**config.mk**
```make
export PLATFORM = ihp-sg13g2
export DESIGN_NAME = intersection_phase_scheduler
export DESIGN_NICKNAME = d
export VERILOG_FILES = /design/src/rtl/intersection_phase_scheduler.sv
export SDC_FILE = /design/constraint.sdc
export NUM_CORES = 1
export LEC_CHECK = 0
export ABC_AREA = 0
export BUFFER_PORTS_ARGS = -buffer_cell sg13g2_buf_2
export CAP_MARGIN = 40
export CORE_AREA = 20 20 83 86
export DETAILED_ROUTE_END_ITERATION = 10
export DIE_AREA = 0 0 103 106
export PLACE_DENSITY = 0.53
export SLEW_MARGIN = 20
export SYNTH_ARGS = -nofsm -noshare
export SYNTH_HDL_FRONTEND = slang
export SYNTH_SLANG_ARGS = --single-unit
```
**constraint.sdc**
```tcl
create_clock -name clk -period 1.6 [get_ports clk]
set_clock_uncertainty 0.05 [all_clocks]
set_input_delay 0.16 -clock clk [delete_from_list [all_inputs] [get_ports clk]]
set_output_delay 0.16 -clock clk [all_outputs]
set_load 0.01 [all_outputs]
```
**src/rtl/intersection_phase_scheduler.sv**
```systemverilog
// Demand-actuated highway/side-road phase scheduler with round-robin request arbitration.
// Define PED_CROSSING_EN to compile in the pedestrian crossing (ped_pend, last_srv, PED_WALK).
module intersection_phase_scheduler #(
  parameter int unsigned HWY_GREEN_MIN = 16,
  parameter int unsigned SIDE_GREEN    = 8,
  parameter int unsigned YELLOW        = 3,
  parameter int unsigned ALL_RED       = 2,
  parameter int unsigned WALK          = 6,
  parameter int unsigned CNT_W         = 5
) (
  input  logic       clk,
  input  logic       rst,
  input  logic       side_req,
  input  logic       ped_req,
  output logic [2:0] highway,
  output logic [2:0] side_road,
  output logic       walk,
  output logic [2:0] phase
);

  typedef enum logic [2:0] {
    StHwyG    = 3'd0,
    StHwyY    = 3'd1,
    StClr1    = 3'd2,
    StSideG   = 3'd3,
    StSideY   = 3'd4,
    StClr2    = 3'd5,
    StPedWalk = 3'd6
  } state_e;

  localparam logic [CNT_W-1:0] HwyLast  = CNT_W'(HWY_GREEN_MIN - 1);
  localparam logic [CNT_W-1:0] SideLast = CNT_W'(SIDE_GREEN - 1);
  localparam logic [CNT_W-1:0] YelLast  = CNT_W'(YELLOW - 1);
  localparam logic [CNT_W-1:0] RedLast  = CNT_W'(ALL_RED - 1);

  state_e           state_q, state_d;
  logic [CNT_W-1:0] cnt_q, cnt_d;
  logic             side_pend_q, side_pend_d;
  logic             side_dem, grant_side, hwy_exit, take_grant;
  logic [2:0]       highway_d, side_road_d;
  logic             walk_d;

`ifdef PED_CROSSING_EN
  localparam logic [CNT_W-1:0] WalkLast = CNT_W'(WALK - 1);
  logic ped_pend_q, ped_pend_d;
  logic last_ped_q, last_ped_d;  // last_srv: 1 = pedestrian served last
  logic ped_dem;
`else
  logic unused_ped_req;
  assign unused_ped_req = ped_req;
`endif

  always_comb begin
    side_dem = side_pend_q | side_req;
`ifdef PED_CROSSING_EN
    ped_dem    = ped_pend_q | ped_req;
    hwy_exit   = (cnt_q == HwyLast) && (side_dem || ped_dem);
    grant_side = side_dem && (!ped_dem || last_ped_q);
`else
    hwy_exit   = (cnt_q == HwyLast) && side_dem;
    grant_side = side_dem;
`endif
    take_grant = (state_q == StHwyG) && hwy_exit;

    state_d = state_q;
    unique case (state_q)
      StHwyG:  if (hwy_exit) state_d = StHwyY;
      StHwyY:  if (cnt_q == YelLast) state_d = StClr1;
      StClr1: begin
        if (cnt_q == RedLast) begin
`ifdef PED_CROSSING_EN
          // last_ped_q was updated on the grant edge, so it names the current grantee
          state_d = last_ped_q ? StPedWalk : StSideG;
`else
          state_d = StSideG;
`endif
        end
      end
      StSideG: if (cnt_q == SideLast) state_d = StSideY;
      StSideY: if (cnt_q == YelLast) state_d = StClr2;
      StClr2:  if (cnt_q == RedLast) state_d = StHwyG;
`ifdef PED_CROSSING_EN
      StPedWalk: if (cnt_q == WalkLast) state_d = StClr2;
`endif
      default: state_d = StHwyG;
    endcase

    if (state_d != state_q) begin
      cnt_d = '0;
    end else if (state_q == StHwyG && cnt_q == HwyLast) begin
      cnt_d = cnt_q;
    end else begin
      cnt_d = cnt_q + CNT_W'(1);
    end

    side_pend_d = (side_pend_q | (side_req && state_q != StSideG && state_q != StSideY))
                  & ~(take_grant & grant_side);
`ifdef PED_CROSSING_EN
    ped_pend_d = (ped_pend_q | (ped_req && state_q != StPedWalk)) & ~(take_grant & ~grant_side);
    last_ped_d = take_grant ? ~grant_side : last_ped_q;
`endif

    highway_d   = 3'b100;
    side_road_d = 3'b100;
    walk_d      = 1'b0;
    unique case (state_d)
      StHwyG:    highway_d   = 3'b001;
      StHwyY:    highway_d   = 3'b010;
      StSideG:   side_road_d = 3'b001;
      StSideY:   side_road_d = 3'b010;
`ifdef PED_CROSSING_EN
      StPedWalk: walk_d      = 1'b1;
`endif
      default:   ;
    endcase
  end

  always_ff @(posedge clk or negedge rst) begin
    if (!rst) begin
      state_q     <= StHwyG;
      cnt_q       <= '0;
      side_pend_q <= 1'b0;
`ifdef PED_CROSSING_EN
      ped_pend_q  <= 1'b0;
      last_ped_q  <= 1'b1;
`endif
      highway     <= 3'b001;
      side_road   <= 3'b100;
      walk        <= 1'b0;
    end else begin
      state_q     <= state_d;
      cnt_q       <= cnt_d;
      side_pend_q <= side_pend_d;
`ifdef PED_CROSSING_EN
      ped_pend_q  <= ped_pend_d;
      last_ped_q  <= last_ped_d;
`endif
      highway     <= highway_d;
      side_road   <= side_road_d;
      walk        <= walk_d;
    end
  end

  assign phase = state_q;

endmodule

```
; Yosys cells after proc, flatten, opt, wreduce, memory -nomap -nowiden
; Cells that the tools add are included.
[op_classes]
n_reduce_logical = 7
bitwise = 5
addsub = 1
muxes = 11
n_eq_ne = 16
[op_table]
columns = operator, count
row1 = two-way mux 3 bit, 6
row2 = case mux 3 bit (6 select lines), 1
row3 = case mux 3 bit (2 select lines), 2
row4 = two-way mux 5 bit, 2
row5 = "== test 3 x 2 -> 1 bit, second input constant", 3
row6 = "== test 3 bit, second input constant", 3
row7 = "== test 3 x 1 -> 1 bit, second input constant", 2
row8 = zero test 3 bit, 2
row9 = "adder 5 x 1 -> 5 bit, second input constant", 1
row10 = "== test 5 x 1 -> 1 bit, second input constant", 1
row11 = "== test 5 x 2 -> 1 bit, second input constant", 1
row12 = "== test 5 x 3 -> 1 bit, second input constant", 1
row13 = "== test 5 x 4 -> 1 bit, second input constant", 1
row14 = logical AND 1 bit, 5
row15 = "inequality test 3 x 2 -> 1 bit, second input constant", 1
row16 = inequality test 3 bit, 1
row17 = "inequality test 3 bit, second input constant", 1
row18 = bitwise AND 1 bit, 2
row19 = "inequality test 2 bit, second input constant", 1
row20 = OR 1 bit, 2
row21 = inverter 1 bit, 1
[word_totals]
in_bits = 4
ff_bits = 15
word_cells = 45
out_inout_bits = 10

; Depth between registers and ports, before layout
; Gate-level depths: netlist of run 1.
[depth]
word_depth = 6
depth_mapped = 6
mapped_depth_nobuf = 5

; Least setup slack after synthesis of run 1
; No wires, ideal clock.
[synth_path]
path_kind = register to register
start = register cnt_q[0]
end = register cnt_q[1]
n_path_buf = 0
path_stages_with_launch = 6
setup_slack_ns = 0.441
period_less_slack_ns = 1.159
t_required_ns = 1.427
arrival_ns = 0.986
setup_time_ns = 0.123
path_cell_list = dfrbpq_1 nand3_1 or4_1 a22oi_1 and4_2 nor4_1
[synth_via]
elab_chain_cells = 6
word_cells_on_any_way = 18
classes_between = add/sub: 1 / eq/ne: 6 / mux: 9 / reduce/logical: 2
[synth_rtl]
columns = item, line
row1 = from (decl), 37  ; logic [CNT_W-1:0] cnt_q, cnt_d;
row2 = from (signal assigned), 132  ; cnt_q <= cnt_d;
row3 = == test 5 x 4 -> 1 bit, "60, 90"
row4 = logical AND 1 bit, 60  ; hwy_exit = (cnt_q == HwyLast) && side_dem;
row5 = two-way mux 3 bit, 67  ; StHwyG: if (hwy_exit) state_d = StHwyY;
row6 = case mux 3 bit (6 select lines), 66  ; unique case (state_q)
row7 = inequality test 3 bit, 88  ; if (state_d != state_q) begin
row8 = inequality test 2 bit (no line) or two-way mux 5 bit (tied branches), -
; Several ways; a longest one is shown, not always the timed one. The select of a mux whose other input is x is not followed.
; A chain may end at the register's enable or synchronous reset.

; Final worst setup path of run 1
[layout_path]
start = register cnt_q[0]
end = register cnt_q[2]
; Same word-level chain as after synthesis.

==> results of run 1 <==
-- synth_stat cells, drive strengths merged --
library cell and count:
a21o 2, tielo 1, buf 3, o21ai 5, nor3 7, nand3b 2, a22oi 6, a21oi 4
and4 1, nor2 9, and2 3, nand4 2, nand2b 4, or2 1, nor4 2, dfrbpq 15
nand2 7, nor2b 5, and3 1, or4 1, inv 7, nand3 5
-- worst min-delay path, delay by kind of cell --
kind / cells / cell delay (ns)
buffers and inverters: 1 / 0.06
AOI/OAI and AO/OA: 2 / 0.09
-- power by group --
| group | internal (µW) | switching, µW |
|---|---|---|
| Combinational | 2.91 | 6.80 |
| Clock | 63.6 | 86.4 |
| Sequential | 485 | 0.235 |
| Total | 551 | 93.5 |
-- kinds of logic after synthesis --
| kind of cell | Yosys count |
|---|---|
| compound gates | 17 |
| buf+inv | 10 |
| flops | 15 |
| other cells | 1 |
| simple gates | 50 |
-- stage by stage --
| step | total power [µW] | util, % | instances | hold slack (ns) |
|---|---|---|---|---|
| final | 645 | 42.5 | 111 | 0.113 |
| after detailed placement | 501 | 41.2 | 105 | 0.248 |
| after global placement | 501 | 41.2 | 105 | 0.243 |
| after CTS | 648 | 42.5 | 111 | 0.106 |
| after global routing | 665 | 42.5 | 111 | 0.126 |
| after floorplan | 494 | - | 93 | 0.207 |
-- layer usage --
| metal | up-vias | GRT usage [%] |
|---|---|---|
| Metal5 | - | 0 |
| Metal4 | 0 | 0 |
| Metal3 | 12 | 5.60 |
| Metal2 | 313 | 10.1 |
| Metal1 | 369 | - |
-- sequential cells by signal (all words and copies together) (netlist names) --
register	flops
cnt_q	5
phase	3
highway	3
side_pend_q	1
side_road	3
-- worst max path at each step --
stage / depth (start not counted) / start / end / slack, ns
after floorplan: 5 / cnt_q[0] / cnt_q[1] / 0.44
after global placement: 5 / cnt_q[1] / cnt_q[2] / 0.27
after detailed placement: 5 / cnt_q[0] / cnt_q[1] / 0.26
after CTS: 5 / cnt_q[0] / cnt_q[2] / 0.25
after global routing: 5 / cnt_q[1] / cnt_q[2] / 0.18
final: 5 / cnt_q[0] / cnt_q[2] / 0.25
-- final cells by class --
class	count	share of cell area, %
Inverter	7	2.49
Tie cell	1	0.452
Clock inverter	1	0.339
Timing Repair Buffer	15	8.03
Clock buffer	5	2.83
Sequential cell	15	45.8
Multi-Input combinational cell	67	40.0
==> run_summary.xml, run 1 <==
<?xml version="1.0" encoding="UTF-8"?>
<metrics>
  <group name="routing">
    <metric name="routed_wirelength" unit="mm">2.57</metric>
    <metric name="detailroute.wirelength.metal3" unit="mm">1.17</metric>
    <metric name="detailroute.wirelength.metal4" unit="µm">42</metric>
    <metric name="top_layer" unit="">Metal4</metric>
    <metric name="remaining_antenna_violation_count_after_routing" unit="">0</metric>
    <metric name="wl_per_cell" unit="µm">23.1</metric>
    <metric name="via_count" unit="">694</metric>
    <metric name="firstDrtPassIters" unit="">4</metric>
    <metric name="drt_first_iter_violations" unit="">29</metric>
    <metric name="viasPerCell" unit="">6.25</metric>
    <metric name="metal2_length" unit="mm">1.36</metric>
    <metric name="post-route-drc-count" unit="">0</metric>
  </group>
  <group name="setup_path">
    <metric name="cp_max_fo" unit="">8</metric>
    <metric name="setup.worst_path.end_class" unit="">flip-flop</metric>
    <metric name="r2r_cells" unit="">5</metric>
    <metric name="worstSetupStartpointType" unit="">flip-flop</metric>
    <metric name="cp.buffers_inverters" unit="">0</metric>
    <metric name="critical_path.slowest_cell" unit="">sg13g2_or4_1</metric>
    <metric name="cp_data_arrival_time" unit="ns">1.37</metric>
    <metric name="worstPathRequired" unit="ns">1.63</metric>
    <metric name="rr_startpoint" unit="">cnt_q[0]</metric>
    <metric name="r2r_slack" unit="ns">0.25</metric>
    <metric name="worstReg2RegEnd" unit="">cnt_q[2]</metric>
    <metric name="cpPeakStageDelay" unit="ns">0.28</metric>
    <metric name="crit_path_cell_trace" unit="">nand3_1 &gt; or4_1 &gt; a22oi_1 &gt; and4_2 &gt; nor4_1</metric>
    <metric name="crit_family" unit="">simple AND/OR/NAND/NOR gates</metric>
    <metric name="crit_type" unit="">flip-flop to flip-flop</metric>
  </group>
  <group name="global_route">
    <metric name="grt_max_degree" unit="">9</metric>
    <metric name="grt_first_pass_wirelength" unit="mm">4.32</metric>
    <metric name="grt_pass1_vias" unit="">704</metric>
    <metric name="grt_use_total" unit="%">3.75</metric>
    <metric name="initial_antenna_violation_count" unit="">0</metric>
    <metric name="total_gr_overflow" unit="">0</metric>
  </group>
  <group name="worst_hold_path">
    <metric name="hold_path.class" unit="">input port to flip-flop</metric>
    <metric name="hold_path_depth" unit="">3</metric>
    <metric name="worst_hold_startpoint" unit="">side_req</metric>
    <metric name="holdPathEnd" unit="">side_pend_q</metric>
  </group>
  <group name="logic_synthesis">
    <metric name="post_synth_xor_area_fraction" unit="%">0</metric>
    <metric name="synth_simple_gate_area_share" unit="%">32.3</metric>
    <metric name="synth_compound_gate_area_share" unit="%">11.8</metric>
    <metric name="synth_top_cells_by_area" unit="">sg13g2_dfrbpq_1 (51%), sg13g2_nor2_1 (4.5%), sg13g2_a22oi_1 (4.5%), sg13g2_nand2_1 (3.5%), sg13g2_nand3_1 (3.1%)</metric>
    <metric name="synth_largest_type_area_fraction" unit="%">50.5</metric>
    <metric name="multiplexer_fraction_of_the_synthesized_cell_area" unit="%">0</metric>
    <metric name="ys_ff_latch" unit="">15</metric>
    <metric name="yosysWarnings" unit="">1</metric>
    <metric name="syn-num-nets" unit="">97</metric>
    <metric name="synth_comb_area_leader" unit="">simple AND/OR/NAND/NOR gates</metric>
    <metric name="ys_types" unit="">26</metric>
    <metric name="syn_inst" unit="">93</metric>
    <metric name="synth.yosys.seq_area_share" unit="%">50.5</metric>
    <metric name="syn_avg_cell_area" unit="µm²">15.6</metric>
    <metric name="mapped_area" unit="mm²">0.00146</metric>
    <metric name="yosysTopAreaCell" unit="">sg13g2_dfrbpq_1</metric>
  </group>
  <group name="clock_network">
    <metric name="clkSinkCount" unit="">15</metric>
    <metric name="post-cts-setup-buffer-count" unit="">0</metric>
    <metric name="cts_tree" unit="">done</metric>
    <metric name="clock_pin_slew_of_the_registers_on_the_worst_case_setup_and_hold_paths" unit="ns">0.05</metric>
    <metric name="clock_root_buffer" unit="">sg13g2_buf_2</metric>
    <metric name="ctsHoldBuffers" unit="">0</metric>
    <metric name="htree_num_levels" unit="">2</metric>
    <metric name="clock_path_buffers" unit="">2</metric>
    <metric name="numCtsBuffers" unit="">5</metric>
    <metric name="cts-resized-gates" unit="">0</metric>
    <metric name="worstSkewPairLatency" unit="ns">0.19</metric>
  </group>
  <group name="placed_design">
    <metric name="portBuffers" unit="">11</metric>
    <metric name="gp_congestion" unit="">0.479</metric>
    <metric name="post-dp-hpwl" unit="mm">1.93</metric>
    <metric name="postPlaceCellArea" unit="mm²">0.00155</metric>
    <metric name="dp_slack" unit="ns">0.261</metric>
  </group>
  <group name="flow_run">
    <metric name="cap_viol_max_count" unit="">0</metric>
  </group>
  <group name="sta">
    <metric name="setup_violating_endpoint_count_in_the_final_report" unit="">0</metric>
    <metric name="finalMaxSlewViolations" unit="">0</metric>
    <metric name="timing_worst_slew_pin_value" unit="ns">0.211</metric>
    <metric name="unrepaired_setup_endpoints_after_global_routing" unit="">false</metric>
    <metric name="post-route-worst-setup-slack" unit="ns">0.251</metric>
    <metric name="worst_slew_margin_rel" unit="%">91.6</metric>
    <metric name="final.setup.tns" unit="ns">0</metric>
    <metric name="timing.final.crit_share" unit="%">84.3</metric>
    <metric name="hold_viol_final" unit="">0</metric>
    <metric name="finalWorstPathRequiredPeriod" unit="ns">1.35</metric>
    <metric name="max_freq" unit="MHz">742</metric>
    <metric name="fanout_violations" unit="">0</metric>
  </group>
  <group name="cells_and_area">
    <metric name="areaGrowthSynthToFinish" unit="%">10.2</metric>
    <metric name="seqCellArea" unit="µm²">735</metric>
    <metric name="final_cell_area" unit="mm²">0.00160</metric>
    <metric name="diodes" unit="">0</metric>
    <metric name="final_common_cell" unit="">sg13g2_buf_2</metric>
    <metric name="design.final.nets" unit="">116</metric>
    <metric name="final_layout_size_suffix_gt1_share" unit="%">18.0</metric>
    <metric name="multi_input_comb_area" unit="µm²">642</metric>
    <metric name="most-common-layout-cells" unit="">sg13g2_buf_2 (16), sg13g2_dfrbpq_1 (15), sg13g2_nor2_1 (9), sg13g2_nand2_1 (7), sg13g2_inv_1 (7)</metric>
    <metric name="num-fill-cells" unit="">251</metric>
  </group>
  <group name="floorplan">
    <metric name="chipWidth" unit="µm">103</metric>
    <metric name="num_rows" unit="">16</metric>
    <metric name="dieArea" unit="mm²">0.0109</metric>
    <metric name="tap_cells" unit="">0</metric>
    <metric name="core_area" unit="mm²">0.00377</metric>
    <metric name="floorplan.io_pins" unit="">14</metric>
    <metric name="die_height" unit="µm">106</metric>
    <metric name="start_util" unit="%">38.6</metric>
  </group>
  <group name="pwr">
    <metric name="power_leakage" unit="µW">0.139</metric>
    <metric name="vdd.ir_drop.worst" unit="V">0.00136</metric>
    <metric name="pwr_density_cell" unit="mW/mm²">402</metric>
  </group>
  <group name="run_status">
    <metric name="result_of_the_run" unit="">completed</metric>
  </group>
</metrics>
Note: power is estimated with default switching activity, not from simulation.
==> run 2: changes to the inputs <==
Settings changed: PLACE_DENSITY 0.53 to 0.55.
Clock period 1.6 ns to 1.21 ns, I/O delays scaled along.
==> run 2 against run 1 <==
  * Setup slack lost 0.24 ns
  * Sequential cell count is the same
  * Cell count grew 16%
  * First-iteration DRC count grew 59%
  * Maximum frequency grew 12%
  * Non-clock buffer count grew 18
  * Sequential power grew 33%
  * Combinational power grew 36%
  * Highest routed layer unchanged
==> run_summary.xml, run 2 (synthesized netlist as in run 1, its figures left out) <==
<?xml version="1.0" encoding="UTF-8"?>
<metrics>
  <group name="run_status">
    <metric name="result_of_the_run" unit="">completed</metric>
  </group>
  <group name="global_route">
    <metric name="grt_max_degree" unit="">9</metric>
    <metric name="grt_first_pass_wirelength" unit="mm">4.61</metric>
    <metric name="total_gr_overflow" unit="">0</metric>
    <metric name="grt_use_total" unit="%">3.96</metric>
    <metric name="initial_antenna_violation_count" unit="">0</metric>
    <metric name="grt_pass1_vias" unit="">794</metric>
  </group>
  <group name="clock_network">
    <metric name="clock_root_buffer" unit="">sg13g2_buf_2</metric>
    <metric name="clock_pin_slew_of_the_registers_on_the_worst_case_setup_and_hold_paths" unit="ns">0.06</metric>
    <metric name="ctsHoldBuffers" unit="">0</metric>
    <metric name="cts_tree" unit="">done</metric>
    <metric name="htree_num_levels" unit="">2</metric>
    <metric name="numCtsBuffers" unit="">5</metric>
    <metric name="clock_path_buffers" unit="">2</metric>
    <metric name="worstSkewPairLatency" unit="ns">0.19</metric>
    <metric name="clkSinkCount" unit="">15</metric>
  </group>
  <group name="placed_design">
    <metric name="portBuffers" unit="">11</metric>
    <metric name="gp_congestion" unit="">0.467</metric>
    <metric name="dp_slack" unit="ns">-0.0377</metric>
    <metric name="postPlaceCellArea" unit="mm²">0.00166</metric>
    <metric name="post-dp-hpwl" unit="mm">2.03</metric>
  </group>
  <group name="cells_and_area">
    <metric name="final_cell_area" unit="mm²">0.00177</metric>
    <metric name="design.final.nets" unit="">134</metric>
    <metric name="final_layout_size_suffix_gt1_share" unit="%">24.8</metric>
    <metric name="diodes" unit="">0</metric>
    <metric name="final_common_cell" unit="">sg13g2_buf_2</metric>
    <metric name="most-common-layout-cells" unit="">sg13g2_buf_2 (22), sg13g2_buf_1 (16), sg13g2_dfrbpq_1 (12), sg13g2_nor2_1 (9)</metric>
    <metric name="areaGrowthSynthToFinish" unit="%">21.8</metric>
    <metric name="num-fill-cells" unit="">234</metric>
    <metric name="regMostFlops" unit="">cnt_q</metric>
    <metric name="largest_reg_flops" unit="">5</metric>
  </group>
  <group name="sta">
    <metric name="unrepaired_setup_endpoints_after_global_routing" unit="">true</metric>
    <metric name="timing_worst_slew_pin_value" unit="ns">0.213</metric>
    <metric name="fanout_violations" unit="">0</metric>
    <metric name="max_freq" unit="MHz">833</metric>
    <metric name="worst_slew_margin_rel" unit="%">91.5</metric>
    <metric name="hold_viol_final" unit="">0</metric>
    <metric name="finalWorstPathRequiredPeriod" unit="ns">1.20</metric>
    <metric name="setup_violating_endpoint_count_in_the_final_report" unit="">0</metric>
    <metric name="post-route-worst-setup-slack" unit="ns">0.00990</metric>
    <metric name="timing.final.crit_share" unit="%">99.2</metric>
    <metric name="finalMaxSlewViolations" unit="">0</metric>
  </group>
  <group name="routing">
    <metric name="remaining_antenna_violation_count_after_routing" unit="">0</metric>
    <metric name="via_count" unit="">741</metric>
    <metric name="post-route-drc-count" unit="">0</metric>
    <metric name="firstDrtPassIters" unit="">4</metric>
    <metric name="routed_wirelength" unit="mm">2.65</metric>
    <metric name="viasPerCell" unit="">5.74</metric>
    <metric name="drt_first_iter_violations" unit="">46</metric>
    <metric name="wl_per_cell" unit="µm">20.6</metric>
  </group>
  <group name="setup_path">
    <metric name="cpPeakStageDelay" unit="ns">0.27</metric>
    <metric name="crit_family" unit="">simple AND/OR/NAND/NOR gates</metric>
    <metric name="cp.buffers_inverters" unit="">1</metric>
    <metric name="r2r_cells" unit="">6</metric>
    <metric name="crit_path_cell_trace" unit="">nand3_1 &gt; or4_1 &gt; buf_2 &gt; a22oi_1 &gt; nand3b_1 &gt; nor4_1</metric>
    <metric name="setup.worst_path.end_class" unit="">flip-flop</metric>
    <metric name="worstSetupStartpointType" unit="">flip-flop</metric>
    <metric name="critical_path.slowest_cell" unit="">sg13g2_or4_1</metric>
    <metric name="crit_type" unit="">flip-flop to flip-flop</metric>
    <metric name="setup.worst_path.start" unit="">cnt_q[2]</metric>
    <metric name="worstPathRequired" unit="ns">1.23</metric>
    <metric name="cp_data_arrival_time" unit="ns">1.22</metric>
    <metric name="worstReg2RegEnd" unit="">cnt_q[2]</metric>
    <metric name="rr_startpoint" unit="">cnt_q[2]</metric>
    <metric name="cp_max_fo" unit="">6</metric>
    <metric name="r2r_slack" unit="ns">0.01</metric>
  </group>
  <group name="pwr">
    <metric name="post-layout-total-power" unit="µW">857</metric>
    <metric name="vdd.ir_drop.worst" unit="V">0.00331</metric>
    <metric name="power_leakage" unit="µW">0.132</metric>
    <metric name="pwr_density_cell" unit="mW/mm²">483</metric>
  </group>
  <group name="floorplan">
    <metric name="chipWidth" unit="µm">103</metric>
    <metric name="core_area" unit="mm²">0.00377</metric>
    <metric name="tap_cells" unit="">0</metric>
    <metric name="num_rows" unit="">16</metric>
    <metric name="dieArea" unit="mm²">0.0109</metric>
    <metric name="die_height" unit="µm">106</metric>
    <metric name="start_util" unit="%">38.6</metric>
    <metric name="floorplan.io_pins" unit="">14</metric>
  </group>
  <group name="worst_hold_path">
    <metric name="hold_path.class" unit="">input port to flip-flop</metric>
    <metric name="worst_hold_startpoint" unit="">side_req</metric>
    <metric name="hold_path_depth" unit="">3</metric>
    <metric name="holdPathEnd" unit="">side_pend_q</metric>
  </group>
  <group name="flow_run">
    <metric name="cap_viol_max_count" unit="">0</metric>
  </group>
</metrics>
## run 2: routing by layer
metal	vias to the layer above	wire (µm)	global-route usage (%)
Metal4	0	44	0
Metal5	-	0	0
Metal2	324	1430	10.6
Metal1	405	-	-
Metal3	12	1180	5.92
## run 2: layout make-up
| cell class | count | area, µm² | area share, % |
|---|---|---|---|
| timing repair buffer | 33 | 270 | 15.3 |
| inverter | 7 | 39.9 | 2.25 |
| tie | 1 | 7.26 | 0.409 |
| clock buffer | 5 | 45.4 | 2.56 |
| sequential | 15 | 740 | 41.8 |
| multi-input combinational | 67 | 664 | 37.5 |
| clock inverter | 1 | 5.44 | 0.307 |
## run 2: worst max-delay path by stage
stage                           to  slack, ns  cells after the start
after floorplan           cnt_q[1]       0.05                      5
after global placement    cnt_q[2]      -0.03                      6
after detailed placement  cnt_q[1]      -0.04                      6
after CTS                 cnt_q[1]       0.02                      6
after global routing      cnt_q[2]      -0.08                      6
final                     cnt_q[2]       0.01                      6
## run 2: worst register-to-register path, delay by kind of cell (launching register included)
family          cells  stage delay (ns)
compound gates      1             0.11
buf+inv             1             0.10
flops               1             0.22
simple gates        4             0.61
## run 2: power breakdown
| group | internal, µW | total [µW] | switching, µW |
|---|---|---|---|
| logic | 4.20 | 13.2 | 8.95 |
| registers | 643 | 643 | 0.395 |
| clock network | 84.1 | 200 | 116 |
| total | 731 | 857 | 125 |
## run 2: timing repair
action | 4_1_cts | 5_1_grt
setup buffers | 2 | 3
resized for setup | 1 | 6
setup endpoints to repair | 4 | 4
pin swaps | 1 | 7
## run 2: stage by stage
| step | util (%) | instances | setup TNS, ns | hold WS (ns) |
|---|---|---|---|---|
| floorplan | - | 93 | 0 | 0.168 |
| global placement | 43.9 | 118 | -0.112 | 0.240 |
| detailed placement | 43.9 | 118 | -0.131 | 0.252 |
| CTS | 45.7 | 126 | 0 | 0.0728 |
| global route | 47.0 | 129 | -0.304 | 0.0596 |
| finish | 47.0 | 129 | 0 | 0.0715 |
==> run 3: changes to the inputs <==
Settings changed: CORE_AREA 20 20 83 86 to 22 22 85 88, DIE_AREA 0 0 103 106 to 0 0 107 110.
==> run 3 against run 2 <==
  * Total power shrank 0.47%
  * Maximum frequency is 0.45% lower
  * Setup slack worse by 0.0054 ns
  * Die area increased by 7.8%
  * Sequential power about the same
  * Critical path depth is 1 higher
  * Cell area rose by 0.10%
  * Register-to-register slack about the same
  * Critical endpoint unchanged
==> run_summary.xml, run 3 (synthesized netlist as in run 1, its figures left out) <==
<?xml version="1.0" encoding="UTF-8"?>
<metrics>
  <group name="run_status">
    <metric name="result_of_the_run" unit="">completed</metric>
  </group>
  <group name="sta">
    <metric name="max_freq" unit="MHz">830</metric>
    <metric name="timing.final.crit_share" unit="%">99.6</metric>
    <metric name="fanout_violations" unit="">0</metric>
    <metric name="post-route-worst-setup-slack" unit="ns">0.00450</metric>
    <metric name="hold_viol_final" unit="">0</metric>
    <metric name="finalMaxSlewViolations" unit="">0</metric>
    <metric name="timing_worst_slew_pin_value" unit="ns">0.206</metric>
    <metric name="finalWorstPathRequiredPeriod" unit="ns">1.21</metric>
    <metric name="worst_slew_margin_rel" unit="%">91.8</metric>
    <metric name="setup_violating_endpoint_count_in_the_final_report" unit="">0</metric>
    <metric name="unrepaired_setup_endpoints_after_global_routing" unit="">true</metric>
  </group>
  <group name="placed_design">
    <metric name="post-dp-hpwl" unit="mm">2.05</metric>
    <metric name="place.detailed.instances" unit="">118</metric>
    <metric name="postPlaceCellArea" unit="mm²">0.00165</metric>
    <metric name="gp_congestion" unit="">0.453</metric>
    <metric name="dp_slack" unit="ns">0.0502</metric>
    <metric name="portBuffers" unit="">11</metric>
  </group>
  <group name="clock_network">
    <metric name="htree_num_levels" unit="">2</metric>
    <metric name="clkSinkCount" unit="">15</metric>
    <metric name="clock_pin_slew_of_the_registers_on_the_worst_case_setup_and_hold_paths" unit="ns">0.06</metric>
    <metric name="ctsHoldBuffers" unit="">0</metric>
    <metric name="numCtsBuffers" unit="">5</metric>
    <metric name="cts_tree" unit="">done</metric>
    <metric name="clock_path_buffers" unit="">2</metric>
    <metric name="worstSkewPairLatency" unit="ns">0.19</metric>
    <metric name="clock_root_buffer" unit="">sg13g2_buf_2</metric>
  </group>
  <group name="floorplan">
    <metric name="chipWidth" unit="µm">107</metric>
    <metric name="die_height" unit="µm">110</metric>
    <metric name="num_rows" unit="">17</metric>
    <metric name="start_util" unit="%">36.0</metric>
    <metric name="core_area" unit="mm²">0.00404</metric>
    <metric name="floorplan.io_pins" unit="">14</metric>
    <metric name="dieArea" unit="mm²">0.0118</metric>
    <metric name="tap_cells" unit="">0</metric>
  </group>
  <group name="routing">
    <metric name="drt_first_iter_violations" unit="">107</metric>
    <metric name="routed_wirelength" unit="mm">2.75</metric>
    <metric name="via_count" unit="">760</metric>
    <metric name="wl_per_cell" unit="µm">21.0</metric>
    <metric name="viasPerCell" unit="">5.80</metric>
    <metric name="firstDrtPassIters" unit="">4</metric>
    <metric name="post-route-drc-count" unit="">0</metric>
    <metric name="remaining_antenna_violation_count_after_routing" unit="">0</metric>
  </group>
  <group name="flow_run">
    <metric name="cap_viol_max_count" unit="">0</metric>
  </group>
  <group name="cells_and_area">
    <metric name="regMostFlops" unit="">cnt_q</metric>
    <metric name="final_layout_size_suffix_gt1_share" unit="%">19.8</metric>
    <metric name="design.final.nets" unit="">136</metric>
    <metric name="largest_reg_flops" unit="">5</metric>
    <metric name="final_common_cell" unit="">sg13g2_buf_1</metric>
    <metric name="multi_input_comb_area" unit="µm²">653</metric>
    <metric name="final_cells" unit="">131</metric>
    <metric name="areaGrowthSynthToFinish" unit="%">21.9</metric>
    <metric name="diodes" unit="">0</metric>
    <metric name="final_cell_area" unit="mm²">0.00177</metric>
    <metric name="most-common-layout-cells" unit="">sg13g2_buf_1 (22), sg13g2_buf_2 (17), sg13g2_dfrbpq_1 (12), sg13g2_nor2_1 (9)</metric>
    <metric name="seqCellArea" unit="µm²">740</metric>
    <metric name="num-fill-cells" unit="">248</metric>
  </group>
  <group name="setup_path">
    <metric name="worstSetupStartpointType" unit="">flip-flop</metric>
    <metric name="crit_path_cell_trace" unit="">nand3_1 &gt; or4_1 &gt; buf_1 &gt; a22oi_1 &gt; nand3b_1 &gt; buf_4 &gt; nor4_2</metric>
    <metric name="setup.worst_path.end_class" unit="">flip-flop</metric>
    <metric name="cpPeakStageDelay" unit="ns">0.26</metric>
    <metric name="cp_data_arrival_time" unit="ns">1.22</metric>
    <metric name="worstPathRequired" unit="ns">1.23</metric>
    <metric name="crit_type" unit="">flip-flop to flip-flop</metric>
    <metric name="cp_max_fo" unit="">4</metric>
    <metric name="critical_path.slowest_cell" unit="">sg13g2_or4_1</metric>
  </group>
  <group name="global_route">
    <metric name="grt_pass1_vias" unit="">731</metric>
    <metric name="total_gr_overflow" unit="">0</metric>
    <metric name="grt_use_total" unit="%">3.46</metric>
    <metric name="grt_first_pass_wirelength" unit="mm">4.28</metric>
    <metric name="grt_max_degree" unit="">9</metric>
    <metric name="initial_antenna_violation_count" unit="">0</metric>
  </group>
  <group name="pwr">
    <metric name="vdd.ir_drop.worst" unit="V">0.00279</metric>
    <metric name="pwr_density_cell" unit="mW/mm²">480</metric>
    <metric name="power_leakage" unit="µW">0.149</metric>
  </group>
  <group name="worst_hold_path">
    <metric name="hold_path.class" unit="">input port to flip-flop</metric>
  </group>
</metrics>
run 3: cell types whose count changed in the layout (fill, tap and decap cells not counted):
cell,before,now
sg13g2_buf_1,16,22
sg13g2_buf_2,22,17
sg13g2_buf_4,0,1
sg13g2_nor2b_1,4,5
sg13g2_nor2b_2,1,0
sg13g2_nor3_1,4,5
sg13g2_nor3_2,3,2
run 3: report_power, final:
group,internal [µW],switching (µW),total (µW)
Sequential,643,0.301,643
Clock,84.1,113,197
Combinational,3.85,8.88,12.7
run 3: critical path: cells and delay by family (launching register included):
family | cells | cell delay, ns
AO/OA/AOI/OAI | 1 | 0.11
flip-flops | 1 | 0.20
AND/OR/NAND/NOR | 4 | 0.54
buffers and inverters | 2 | 0.19
run 3: final timing paths:
check / startpoint / end / slack, ns / depth (start not counted)
setup / recovery: cnt_q[2] / cnt_q[2] / 0.004 / 7
hold / removal: side_req / side_pend_q / 0.07 / 3
setup reg to reg: cnt_q[2] / cnt_q[2] / 0.004 / 7
hold reg to reg: side_pend_q / side_pend_q / 0.27 / 2
max in group asynchronous: rst / highway[2] / 0.68 / 2
min in group asynchronous: rst / cnt_q[4] / 0.14 / 1
run 3: per-stage QoR:
step	power [µW]	TNS [ns]	hold WS, ns	util (%)
finish	853	0	0.0687	43.9
floorplan	653	0	0.168	-
CTS	863	0	0.0593	42.1
global route	884	-0.261	0.0597	43.9
global placement	662	0	0.243	40.8
detailed placement	662	0	0.256	40.8
run 3: routing by layer:
metal | vias up | wire length (µm) | track usage [%]
Metal4 | 0 | 71 | 0
Metal3 | 17 | 1180 | 5.41
Metal2 | 331 | 1500 | 8.78
Metal1 | 412 | - | -
Metal5 | - | 0 | 0
run 3: cell type report:
type,instances,area share (%)
clock inverters,1,0.307
clock buffers,5,2.56
tie cells,1,0.409
repair buffers,35,16.0
multi-input cells,67,36.8
flip-flops and latches,15,41.7
inverters,7,2.25
run 3: repair_timing:
item / 4_1_cts / 5_1_grt
gates resized for setup: 0 / 4
setup buffers: 0 / 7
setup endpoints to repair: 0 / 5
